### src/rtl/regfile_write_arbiter.sv
// Register-file write-port arbiter.
// Merges the single-cycle pipeline writeback and the variable-latency load unit onto one
// registered write port. Load results that lose arbitration wait in a small in-order FIFO.
// A starvation counter forces the FIFO head through after a bounded number of lost cycles.
// Hazard flags report registers that still have a write in flight.
module regfile_write_arbiter #(
  parameter int unsigned DEPTH        = 2,
  parameter int unsigned STARVE_LIMIT = 4
) (
  input  logic                     clk,
  input  logic                     rst,

  // Pipeline writeback
  input  logic                     wbValid,
  input  logic [4:0]               wbSelect,
  input  logic [31:0]              wbData,
  output logic                     wbStall,

  // Load unit
  input  logic                     ldValid,
  input  logic [4:0]               ldSelect,
  input  logic [31:0]              ldData,
  output logic                     ldReady,

  // Operand-read hazard query
  input  logic [4:0]               readASelect,
  input  logic [4:0]               readBSelect,
  output logic                     hazardA,
  output logic                     hazardB,

  // Register-file write port
  output logic                     writeEnable,
  output logic [4:0]               writeSelect,
  output logic [31:0]              writeData,

  output logic [$clog2(DEPTH):0]   pendingCount
);

  localparam int unsigned PtrW    = $clog2(DEPTH);
  localparam int unsigned CntW    = PtrW + 1;
  localparam int unsigned StarveW = $clog2(STARVE_LIMIT + 1);

  localparam logic [CntW-1:0]    DepthCnt  = CntW'(DEPTH);
  localparam logic [StarveW-1:0] StarveMax = StarveW'(STARVE_LIMIT);

  // FIFO storage; entryValidQ tracks which slots hold a not-yet-issued load.
  logic [4:0]         fifoSel  [DEPTH];
  logic [31:0]        fifoData [DEPTH];
  logic [DEPTH-1:0]   entryValidQ, entryValidD;
  logic [PtrW-1:0]    headQ, headD;
  logic [PtrW-1:0]    tailQ, tailD;
  logic [CntW-1:0]    countQ, countD;
  logic [StarveW-1:0] starveCntQ, starveCntD;

  // Arbitration results for the current cycle
  logic        fifoEmpty;
  logic        forceDrain;
  logic        ldAccept;
  logic        push;
  logic        pop;
  logic        bypass;
  logic        issueValid;
  logic [4:0]  issueSel;
  logic [31:0] issueData;

  assign fifoEmpty    = (countQ == '0);
  // Readiness looks only at the registered count, so a slot freed by a pop this cycle is
  // offered next cycle.
  assign ldReady      = (countQ < DepthCnt);
  assign forceDrain   = !fifoEmpty && (starveCntQ == StarveMax);
  assign wbStall      = wbValid && forceDrain;
  assign ldAccept     = ldValid && ldReady;
  assign pendingCount = countQ;

  // Pick this cycle's write source in priority order.
  always_comb begin
    pop        = 1'b0;
    bypass     = 1'b0;
    issueValid = 1'b0;
    issueSel   = '0;
    issueData  = '0;
    if (forceDrain) begin
      pop        = 1'b1;
      issueValid = 1'b1;
      issueSel   = fifoSel[headQ];
      issueData  = fifoData[headQ];
    end else if (wbValid) begin
      issueValid = 1'b1;
      issueSel   = wbSelect;
      issueData  = wbData;
    end else if (!fifoEmpty) begin
      pop        = 1'b1;
      issueValid = 1'b1;
      issueSel   = fifoSel[headQ];
      issueData  = fifoData[headQ];
    end else if (ldAccept) begin
      // Nothing older is waiting, so the load skips the FIFO entirely.
      bypass     = 1'b1;
      issueValid = 1'b1;
      issueSel   = ldSelect;
      issueData  = ldData;
    end
    push = ldAccept && !bypass;
  end

  // Compute FIFO pointer, occupancy, valid-bit and starvation-counter updates.
  always_comb begin
    headD       = headQ;
    tailD       = tailQ;
    countD      = countQ;
    entryValidD = entryValidQ;
    starveCntD  = starveCntQ;

    if (pop) begin
      headD              = headQ + PtrW'(1);
      entryValidD[headQ] = 1'b0;
    end
    if (push) begin
      tailD              = tailQ + PtrW'(1);
      entryValidD[tailQ] = 1'b1;
    end

    unique case ({push, pop})
      2'b10:   countD = countQ + CntW'(1);
      2'b01:   countD = countQ - CntW'(1);
      default: countD = countQ;
    endcase

    // A waiting FIFO that did not pop this cycle lost to the pipeline.
    if (fifoEmpty || pop) begin
      starveCntD = '0;
    end else if (starveCntQ != StarveMax) begin
      starveCntD = starveCntQ + StarveW'(1);
    end
  end

  // Control state and the registered write port; reset discards buffered loads and
  // suppresses any write issued in the reset cycle.
  always_ff @(posedge clk) begin
    if (rst) begin
      headQ       <= '0;
      tailQ       <= '0;
      countQ      <= '0;
      entryValidQ <= '0;
      starveCntQ  <= '0;
      writeEnable <= 1'b0;
      writeSelect <= '0;
      writeData   <= '0;
    end else begin
      headQ       <= headD;
      tailQ       <= tailD;
      countQ      <= countD;
      entryValidQ <= entryValidD;
      starveCntQ  <= starveCntD;
      writeEnable <= issueValid;
      writeSelect <= issueSel;
      writeData   <= issueData;
    end
  end

  // FIFO payload; contents are only meaningful where entryValidQ is set.
  always_ff @(posedge clk) begin
    if (push) begin
      fifoSel[tailQ]  <= ldSelect;
      fifoData[tailQ] <= ldData;
    end
  end

  // Flag operand reads that target a register with a buffered or in-flight write.
  always_comb begin
    hazardA = writeEnable && (writeSelect == readASelect);
    hazardB = writeEnable && (writeSelect == readBSelect);
    for (int i = 0; i < int'(DEPTH); i++) begin
      if (entryValidQ[i] && (fifoSel[i] == readASelect)) hazardA = 1'b1;
      if (entryValidQ[i] && (fifoSel[i] == readBSelect)) hazardB = 1'b1;
    end
  end

endmodule

### config.mk
export PLATFORM = ihp-sg13g2
export DESIGN_NAME = regfile_write_arbiter
export DESIGN_NICKNAME = d
export VERILOG_FILES = /design/src/rtl/regfile_write_arbiter.sv
export SDC_FILE = /design/constraint.sdc
export NUM_CORES = 1
export LEC_CHECK = 0
export BUFFER_PORTS_ARGS = -buffer_cell sg13g2_buf_1
export CORE_MARGIN = 18
export CORE_UTILIZATION = 45
export CTS_BUF_LIST = sg13g2_buf_16
export CTS_CLUSTER_DIAMETER = 40
export DETAILED_ROUTE_END_ITERATION = 7
export GPL_ROUTABILITY_DRIVEN = 0
export GPL_TIMING_DRIVEN = 0
export HOLD_SLACK_MARGIN = 0.03
export PLACE_DENSITY = 0.69
export SYNTH_ARGS = -nofsm -noshare
export SYNTH_HDL_FRONTEND = slang
export SYNTH_SLANG_ARGS = --single-unit
### constraint.sdc
create_clock -name clk -period 1.1 [get_ports clk]
set_input_delay 0.165 -clock clk [delete_from_list [all_inputs] [get_ports clk]]
set_output_delay 0.165 -clock clk [all_outputs]
set_load 0.01 [all_outputs]
## After elaboration in Yosys (flattened, before gate mapping)

Memory sizes are Yosys's and may differ from the RTL's. A register that Yosys moved wholly into a read port is not among the register bits.
Cells that the tools add are included.

- $add $sub $neg: 5
- Multipliers: 0
- Divide/modulo/power cells: 0
- $lt $le $gt $ge: 5
- Equal/unequal tests: 10
- Shifts and indexed selects: 0
- Multiplexer cells: 35
- Bitwise gates (word level): 3
- Reductions and logical operators: 18

Operators by type and width:

| kind | count |
|---|---|
| $mux 32 | 4 |
| $eq 5x5->1 | 6 |
| $mux 1 | 22 |
| $mux 5 | 4 |
| $logic_and 1x1->1 | 12 |
| $lt 1x2->1 const B | 2 |
| $mux 2 | 2 |
| $pmux 2 s2 | 1 |
| $add 3x1->3 const B | 1 |
| $eq 3x3->1 const B | 1 |
| $ne 3x3->1 const B | 1 |
| $add 1x1->1 const B | 2 |
| $add 2x1->2 const B | 1 |
| $and 2x2->2 | 1 |
| $demux 1 s1 | 2 |
| $eq 2x1->1 const B | 1 |
| $eq 2x2->1 const B | 1 |
| $ge 1x1->1 const B | 2 |
| $logic_not 1->1 | 2 |
| $logic_not 2->1 | 1 |
| $lt 2x2->1 const B | 1 |
| $not 2->2 | 1 |
| $or 2x2->2 | 1 |
| $reduce_bool 2->1 | 1 |
| other kinds (3) | 3 |

- Register bits after elaboration: 47
- Bits in latches: 0
- RAM bits: 74
- Bits in read-only memories: 0
- Input port bits: 88
- Output and inout port bits: 44
- Memories: 2

Memories:

| name | words | width | read ports | clocked after Yosys merged registers in | write ports | RTL line | RTL |
|---|---|---|---|---|---|---|---|
| fifoData | 2 | 32 | 1 | 1 | 1 | 48 | `logic [31:0] fifoData [DEPTH];` |
| fifoSel | 2 | 5 | 3 | 1 | 1 | 47 | `logic [4:0] fifoSel [DEPTH];` |

## Longest topological paths before layout

Gate-level depths: netlist (run 1).

- Depth in word-level cells: 10
- Depth in mapped cells: 8
- Depth with buffers taken out: 4

## Worst setup path after synthesis (run 1)

No wires, ideal clock.

- Kind: reg-to-reg
- From: reg countQ[1] (netlist: pendingCount[1])
- To: reg writeData[17]
- Setup time: 117 ps
- Data arrival time: 891 ps
- Setup slack: 93 ps
- Cell stages (with the launch flop): 8
- Buffers on the path: 3
- Cell sequence: dfrbpq_1 buf_4 nor3_2 buf_4 buf_8 nand3_1 a221oi_1 a21o_1

- Cells in the longest elaborated chain, start to end: 6

Ends and longest elaborated chain:

| element | RTL line | RTL |
|---|---|---|
| start: declaration | 52 | `logic [CntW-1:0] countQ, countD;` |
| start signal: assignment | 152 | `countQ <= countD;` |
| $lt 2x2->1 | 69 | `assign ldReady = (countQ < DepthCnt);` |
| $logic_and 1x1->1 | 72 | `assign ldAccept = ldValid && ldReady;` |
| $mux 32 | 96 | `end else if (ldAccept) begin` |
| $mux 32 | 91 | `end else if (!fifoEmpty) begin` |
| $mux 32 | 87 | `end else if (wbValid) begin` |
| $mux 32 * | 82 | `if (forceDrain) begin` |
| end signal: assignment | 157 | `writeData <= issueData;` |
| end: declaration | 34 | `output logic [31:0] writeData,` |

Mark *: on every way between the ends. The rest lies on a longest branch, timed or not.
A chain may end at the register's enable or synchronous reset.

## Final worst setup path (run 1)

- From: reg countQ[1] (netlist: pendingCount[1])
- To: mem fifoData[1][20]

- Cells in the longest elaborated chain, start to end: 10

Ends and longest elaborated chain:

| element | RTL line | RTL |
|---|---|---|
| $lt 2x2->1 | 69 |  |
| $logic_and 1x1->1 | 72 |  |
| $mux 1 | 96 |  |
| $mux 1 | 91 |  |
| $mux 1 | 87 |  |
| $mux 1 | 82 |  |
| $logic_not 1->1 | 103 | `push = ldAccept && !bypass;` |
| $logic_and 1x1->1 * | 103 |  |
| $mux 1 * | 163 | `if (push) begin` |
| $mux 1 (not written as such) * | 165 | `fifoData[tailQ] <= ldData;` |
| end: declaration | 48 |  |

Marked as above.

==> summary.txt, run 1 <==
Outcome
  – Status: finished with violations
  – Violated checks: max-fanout violations, negative setup slack

Timing
  – Final worst slack: -151 ps
  – Min Tclk post-route: 1250 ps
  – Final Skew: approximately 4.5 ps
  – Max Slew Vio Count: 0
  – Max-fanout violation count: 1
  – RSZ-0062 raised after global routing: yes
  – Max Clock Freq: around 800 MHz
  – Max-Slew Margin vs Limit: 0.907
  – Period utilisation layout: 1.14
  – Min Hold Slack: 96.6 ps
  – Final setup vio count: 86
  – Final hold violation count: 0
  – Setup TNS: -7380 ps
  – Worst slew pin tran: 234 ps

Layout
  – Final Non-Filler Cells: 907
  – # nets final: 991
  – Layout fillers: around 1100
  – Area Growth Syn to Fin: 50.5%
  – # diodes: 0
  – Layout cell share with drive strength beyond 1: 0.164
  – Final core occ: 0.693

Power and ir drop
  – Pleak: ~640 nW
  – PwrDens: approximately 1100 nW/um^2
  – Worst vdd ir: between 15000 and 20000 uV

Worst setup path
  – Worst setup SP type: flop
  – CP Capture Type: flop
  – Crit path DAT: 1410 ps
  – Worst EP required: 1260 ps
  – Worst-path fanout max: 8
  – WS Path Type: reg2reg

Logic synthesis
  – Post-synthesis cell count: 523
  – Top cell type's share of synthesized area: 0.531
  – Most common cell in the netlist: dfrbpq_1
  – Yosys cell types: 28
  – Register area share after synthesis: 0.531
  – Synth area leader: dfrbpq_1
  – Most used DFF post-synth: dfrbpq_1
  – Flop and latch count out of synthesis: about 120
  – Ys Warns: 1
  – Most area-consuming cells after synthesis: dfrbpq_1 53%, mux2_1 18%, a221oi_1 4.9%, a21o_1 4.3%, nand3_1 3.6%
  – Syn_area_per_cell: approximately 22 um^2
  – Mapped Area: 11300 um^2
  – Commonest cells post-synth: 122 x dfrbpq_1, 112 x mux2_1, 45 x nand3_1, 42 x nand2_1

Route
  – Metal4 WL: 1.05 mm
  – Via count: between 5000 and 6000
  – Metal2 wire length: 15.3 mm
  – 1st-iter DRT viols: 328
  – Post-DRT Antenna Nets: 0
  – Vias/cell: between 5 and 6
  – DRC Markers: 0
  – Wire per inst: just over 30 um
  – Routed wl Metal3: between 10 and 15 mm
  – Pre-antenna DRT Iters: 5
  – Final WL: 27.8 mm

Die
  – Core Box Area: around 24000 um^2
  – I/O pins: 132
  – # Taps: 0
  – Rows: 41
  – Die height: ~190 um
  – Die area: 37700 um^2
  – Initial core utilization: 0.460
  – Die Wd: just under 200 um

Global routing
  – Initial antenna violation count: 0
  – Gr usage total: 0.0989
  – Vias in the first global route: between 5000 and 6000
  – GRT Max-Usage Layer: Metal2
  – Largest net degree at the start of global routing: 17
  – GR Util Metal2: 0.259
  – Global-route wire length before repair: 41.2 mm
  – Metal3 global-route usage: 0.147
  – Grt Metal4 use: 0.00130
  – Grt ovf: 0

Place
  – Number of port buffers: 129
  – Hpwl dp: 20.3 mm
  – Placed insts: 814

Clocking
  – Hold_buf cts: 0
  – # H-tree levels: 5
  – Worst skew pair latency: 290 ps
  – CTS tree: built
  – Clock sinks: 122
  – Buffer type at the clock tree root: buf_16
  – Worst-path clk slew: 20 ps
  – Num CTS Buffers: 49
  – Longest Clk Path Bufs: 3

Run
  – Maxcap violations: 0

Min path
  – Worst Hold Class: in2reg
-- power by group --
group	internal, mW	switching, mW
sequential	7.11	0.336
combinational	1.09	0.750
clock	6.45	2.08
total	14.6	3.17
-- cells by family after synthesis --
logic type | synth area share
AOI/OAI and AO/OA | 0.105
buffers and inverters | 0.0558
other | 0.000645
and+or+nand+nor | 0.0872
xor gates and xnor gates | 0.0400
muxes | 0.180
DFF | 0.531
-- worst paths after layout --
kind / startpoint / end / slack (ps) / depth (start not counted)
worst min register to register: starveCntQ[0] / starveCntQ[0] / 300 / 1
worst max register to register: pendingCount[1] / fifoData[1][20] / -150 / 10
worst min-delay path: ldData[30] / fifoData[0][30] / 100 / 2
worst max-delay path: pendingCount[1] / fifoData[1][20] / -150 / 10
-- worst max-delay path, stage by stage, from the launching register on --
cell,delay (ps)
dfrbpq_2,180
buf_8,80
buf_2,90
nor2b_2,60
o21ai_1,80
or2_1,160
buf_8,100
buf_16,80
buf_16,70
buf_8,90
mux2_1,140
-- area by class of cell --
cell class	instances	area, um^2	share of cell area
tie cells	122	885	0.0522
clock buffers	49	2220	0.131
clock inverters	6	32.7	0.00193
inverters	6	34.5	0.00203
multi-input cells	347	4720	0.279
repair buffers	212	2260	0.133
flip-flops and latches	122	6000	0.354
plain buffers	43	789	0.0466
-- state kept, by name, indices dropped and copies added (netlist names), named ones only --
signal and count:
headQ 1, tailQ 1, writeEnable 1, writeSelect 5, pendingCount 2, starveCntQ 3, writeData 32, fifoSel 10
entryValidQ 2, fifoData 64
-- layer usage --
layer | up-vias | part of all wire
Metal1 | 2659 | -
Metal2 | 2441 | 0.55
Metal3 | 170 | 0.41
Metal4 | 6 | 0.038
Metal5 | - | 0.0016
-- repair_timing --
action	CTS	global route
resized for setup	114	44
setup buffers	30	20
endpoints found under the setup margin	107	94
pin swaps	25	24
-- cell usage in the layout, fill, tap and decap left out, types with 3 or more instances in the layout --
master	synthesis	layout
o21ai_1	7	7
dfrbpq_1	122	109
buf_2	12	19
buf_8	6	29
a21oi_1	8	7
buf_4	8	6
xor2_1	24	24
xnor2_1	7	7
buf_1	19	184
a21o_1	38	38
nand3_1	45	45
nand2_1	42	42
or2_1	3	3
inv_1	6	11
nand2b_1	3	3
tiehi	1	122
nor4_2	0	6
buf_16	2	66
mux2_1	112	112
a221oi_1	38	38
dfrbpq_2	0	13
-- metrics by stage --
step	cell area, um^2	power, mW	setup WS [ps]
finish	17000	17.8	-151
CTS	16500	17.7	-271
global placement	13100	8.83	-77.1
global route	17000	18.3	-210
floorplan	12100	8.44	92.6
detailed placement	13400	8.97	-683
No activity file was read; power rests on OpenSTA's default activity.
==> inputs of run 2 (changes only) <==
--- a/config.mk
+++ b/config.mk
@@ -7,5 +7,4 @@
 export LEC_CHECK = 0
 export BUFFER_PORTS_ARGS = -buffer_cell sg13g2_buf_1
-export CORE_MARGIN = 18
 export CORE_UTILIZATION = 45
 export CTS_BUF_LIST = sg13g2_buf_16
==> constraint.sdc (replaced) <==
create_clock -name clk -period 1.1 [get_ports clk]
set_input_delay 0.11 -clock clk [delete_from_list [all_inputs] [get_ports clk]]
set_output_delay 0.11 -clock clk [all_outputs]
set_load 0.01 [all_outputs]
==> summary.txt, run 2 (same netlist as run 1, synthesis figures left out) <==
Outcome
  – Status: finished with violations
  – Violated checks: max-fanout violations, negative setup slack

Layout
  – Layout cell share with drive strength beyond 1: 0.178
  – # diodes: 0
  – Final Non-Filler Cells: roughly 950
  – Top reg by flops: fifoData
  – Area Growth Syn to Fin: 57.6%
  – Finished Cell Area: between 15000 and 20000 um^2
  – Final core occ: 0.725
  – # nets final: 1030
  – Flip-flop count of the largest register after layout: 64
  – Commonest non-fill, non-tap cell in the layout: buf_1
  – Top Registers: fifoData: 64 flops, writeData: 32 flops, fifoSel: 10 flops
  – Layout fillers: 954
  – Most frequent cells in the layout: 202 x buf_1, 122 x tiehi, 112 x mux2_1

Clocking
  – Longest Clk Path Bufs: 3
  – CTS tree: built
  – Worst skew pair latency: 280 ps
  – Worst-path clk slew: 20 ps
  – Num CTS Buffers: 49
  – # H-tree levels: 5
  – Clock sinks: 122
  – Buffer type at the clock tree root: buf_16

Die
  – I/O pins: 132
  – # Taps: 0
  – Core Box Area: 24500 um^2
  – Die area: 37300 um^2
  – Die Wd: 193 um
  – Initial core utilization: 0.460
  – Die height: 193 um
  – Rows: 41

Global routing
  – Largest net degree at the start of global routing: 17
  – Global-route wire length before repair: about 43 mm
  – Initial antenna violation count: 0
  – Grt ovf: 0
  – Gr usage total: 0.102
  – Vias in the first global route: 5674

Timing
  – Min Tclk post-route: ~1300 ps
  – Worst slew pin tran: 243 ps
  – Setup TNS: -5350 ps
  – Period utilisation layout: 1.16
  – Final setup vio count: 91
  – Final Skew: roughly 6.0 ps
  – Max Clock Freq: just under 800 MHz
  – Final worst slack: -179 ps
  – RSZ-0062 raised after global routing: yes
  – Min Hold Slack: 50.8 ps
  – Final hold violation count: 0
  – Max-fanout violation count: 1
  – Max Slew Vio Count: 0
  – Max-Slew Margin vs Limit: 0.903

Route
  – Metal4 WL: ~1.6 mm
  – Pre-antenna DRT Iters: 4
  – Post-DRT Antenna Nets: 0
  – 1st-iter DRT viols: 339
  – Vias/cell: 5.82
  – Final WL: 29.1 mm
  – Metal2 wire length: 15.8 mm
  – DRC Markers: 0
  – Wire per inst: approximately 30 um
  – Via count: 5505
  – Routed wl Metal3: 11.6 mm

Place
  – Placed insts: between 800 and 900
  – Number of port buffers: 129
  – Dpl cell area: 13400 um^2
  – Pre-CTS setup slack: -657 ps
  – Hpwl dp: 20.2 mm

Min path
  – Worst Hold Class: in2reg

Worst setup path
  – WS Path Type: reg2out
  – Worst EP required: 990 ps
  – CP Capture Type: output pin
  – R2r setup slk: -160 ps
  – Worst-path fanout max: 2
  – Worst setup SP type: flop
  – Crit path DAT: 1170 ps

Power and ir drop
  – PwrDens: 1010 nW/um^2
  – Total power: 17.9 mW
  – Pleak: 622 nW
  – Worst vdd ir: 13700 uV

Run
  – Maxcap violations: 0
==> run 2: path summary, 6_finish.rpt <==
check,from,to,depth (start not counted)
setup / recovery,starveCntQ[2],wbStall,8
hold / removal,ldData[19],fifoData[1][19],2
setup reg to reg,starveCntQ[2],writeSelect[3],10
hold reg to reg,fifoData[1][19],fifoData[1][19],1
==> run 2: metal layers <==
layer / track usage / share of wire / up-vias
Metal1: - / - / 2735
Metal5: 0 / 0.0021 / -
Metal3: 0.149 / 0.40 / 194
Metal2: 0.268 / 0.54 / 2572
Metal4: 0.00452 / 0.054 / 4
==> run 2: worst max-delay path, cell delays in order, from the launching register on <==
cell      delay [ps]
dfrbpq_2         180
nor2b_2          110
and2_2           120
buf_8             80
buf_16            70
buf_16            60
buf_16            60
and3_1           120
buf_2             90
==> run 2: cell type report <==
| cell class | instances | area, um^2 | area share |
|---|---|---|---|
| Sequential cell | 122 | 6000 | 0.338 |
| Multi-Input combinational cell | 347 | 4740 | 0.267 |
| Timing Repair Buffer | 254 | 3070 | 0.173 |
| Clock buffer | 49 | 2220 | 0.125 |
| Tie cell | 122 | 885 | 0.0499 |
| Buffer | 40 | 757 | 0.0426 |
| Inverter | 6 | 34.5 | 0.00194 |
| Clock inverter | 6 | 32.7 | 0.00184 |
==> run 2: where the power goes <==
part / internal (mW) / switching, mW
Sequential: 7.11 / 0.331
Combinational: 1.17 / 0.782
Clock: 6.45 / 2.10
Total: 14.7 / 3.21
==> run 2: what timing repair did <==
item,CTS,global route
hold endpoints to repair,7,4
setup buffers,49,34
endpoints found under the setup margin,107,109
pin swaps,28,23
hold buffers,4,3
gates resized for setup,145,51
==> inputs of run 3 (changes only) <==
- PLACE_DENSITY: 0.69 -> not set
- PLACE_DENSITY_LB_ADDON: not set -> 0.25
==> summary.txt, run 3 (same netlist as run 1, synthesis figures left out) <==
Outcome
  – Status: finished with violations
  – Violated checks: max-fanout violations, negative setup slack

Route
  – Routed wl Metal3: 11.6 mm
  – 1st-iter DRT viols: between 300 and 400
  – Pre-antenna DRT Iters: 5
  – Via count: 5461
  – Wire per inst: 30.9 um
  – Final WL: 28.8 mm
  – DRC Markers: 0
  – Metal4 WL: roughly 1.1 mm
  – Vias/cell: just under 6
  – Metal2 wire length: around 16 mm
  – Post-DRT Antenna Nets: 0

Power and ir drop
  – Pleak: 628 nW
  – Switching share of power: 0.180
  – Total power: 17.9 mW
  – Clock power frac: 0.478
  – Logic gate share of total power: 0.107
  – Int Pwr: 14.7 mW
  – Worst vdd ir: 13600 uV
  – Switching pwr: 3.22 mW
  – PwrDens: 1020 nW/um^2
  – Seq pwr share: 0.415

Worst setup path
  – WS Path Type: reg2reg
  – Worst-case reg-to-reg path depth: 7
  – Reg2reg end: writeSelect[4]
  – Worst-path fanout max: 7
  – Worst r2r src: pendingCount[1]
  – Critical path capture point: writeSelect[4]
  – Worst Setup SP: pendingCount[1]
  – Worst EP required: 1260 ps
  – Worst setup SP type: flop
  – Crit path DAT: approximately 1400 ps
  – CP Capture Type: flop
  – R2r setup slk: -150 ps

Layout
  – # nets final: 1015
  – Multi-input logic area: 4740 um^2
  – Top reg by flops: fifoData
  – Layout cell share with drive strength beyond 1: 0.174
  – FF/Latch Area: 6000 um^2
  – Area Growth Syn to Fin: 55.9%
  – Layout fillers: 982
  – Flip-flop count of the largest register after layout: 64
  – # diodes: 0
  – Most frequent cells in the layout: 193 x buf_1, 122 x tiehi, 112 x mux2_1
  – Commonest non-fill, non-tap cell in the layout: buf_1
  – Top Registers: fifoData: 64 flops, writeData: 32 flops, fifoSel: 10 flops

Die
  – Die area: 37300 um^2
  – Die Wd: 193 um
  – Rows: 41
  – I/O pins: between 100 and 150
  – Core Box Area: 24500 um^2
  – Initial core utilization: 0.460
  – Die height: about 190 um
  – # Taps: 0

Run
  – Maxcap violations: 0

Timing
  – Worst slew pin tran: 246 ps
  – Min Tclk post-route: between 1000 and 1500 ps
  – Max-fanout violation count: 1
  – Max-Slew Margin vs Limit: 0.902
  – Max Clock Freq: 797 MHz
  – Final setup vio count: 70
  – Final Skew: 8.99 ps
  – Min Hold Slack: 49.0 ps
  – Final hold violation count: 0
  – Final worst slack: -155 ps
  – Max Slew Vio Count: 0
  – RSZ-0062 raised after global routing: yes
  – Period utilisation layout: 1.14

Clocking
  – Buffer type at the clock tree root: buf_16
  – Worst-path clk slew: roughly 20 ps
  – # H-tree levels: 5
  – Clock sinks: 122
  – Num CTS Buffers: 49
  – CTS tree: built
  – Worst skew pair latency: 290 ps
  – Longest Clk Path Bufs: 3

Global routing
  – Global-route wire length before repair: 42.3 mm
  – Gr usage total: 0.101
  – Initial antenna violation count: 0
  – Vias in the first global route: about 5700
  – Grt ovf: 0
  – Largest net degree at the start of global routing: 17

Place
  – Hpwl dp: 19.8 mm
  – Number of port buffers: approximately 130

Min path
  – Worst Hold Class: in2reg
-- run 3: per-stage QoR --
stage	utilization	instances	TNS (ps)	setup slack [ps]	instance area (um^2)
final	0.717	931	-5800	-155	17600
after global placement	0.534	773	-1020	-71.0	13100
after global routing	0.717	931	-9620	-210	17600
after floorplan	-	644	0	92.6	12100
after CTS	0.700	919	-5710	-215	17100
after detailed placement	0.546	814	-39960	-689	13400
-- run 3: repair_timing --
action                                  in CTS  in global routing
hold endpoints to repair                     7                  4
pin swaps                                   31                 22
gates resized for setup                    144                 47
setup buffers                               54                 22
endpoints found under the setup margin     107                112
hold buffers                                 5                  2
-- run 3: per-layer routing --
metal | part of all wire | GRT usage
Metal5 | 0 | 0.000476
Metal2 | 0.56 | 0.260
Metal4 | 0.039 | 0.00297
Metal3 | 0.41 | 0.151
-- run 3: power groups by stage --
stage	combinational [mW]	clock, mW	sequential, mW
after floorplan	1.07	0	7.36
after global placement	1.41	0	7.42
after detailed placement	1.50	0	7.46
after CTS	1.78	8.59	7.44
after global routing	2.05	8.85	7.51
final	1.91	8.57	7.44
-- run 3: area by class of cell --
cell class,count,share of cell area
buffer,41,0.0449
multi-input combinational,347,0.270
sequential,122,0.342
clock buffer,49,0.127
clock inverter,6,0.00186
tie,122,0.0504
timing repair buffer,238,0.163
inverter,6,0.00196
-- run 3: worst min path at each step --
stage / start / endpoint / slack, ps / depth (start not counted)
after floorplan: ldData[22] / fifoData[1][22] / 240 / 1
after global placement: tailQ / tailQ / 290 / 2
after detailed placement: tailQ / tailQ / 300 / 2
after CTS: ldData[21] / fifoData[0][21] / 30 / 2
after global routing: ldData[21] / fifoData[0][21] / 30 / 2
final: ldData[12] / fifoData[1][12] / 50 / 2
-- run 3: critical path: stages, from the launching register on --
cell,delay [ps]
dfrbpq_2,210
nor3_2,140
buf_8,110
buf_16,70
buf_8,80
nand3_1,110
a221oi_1,260
a21o_1,140
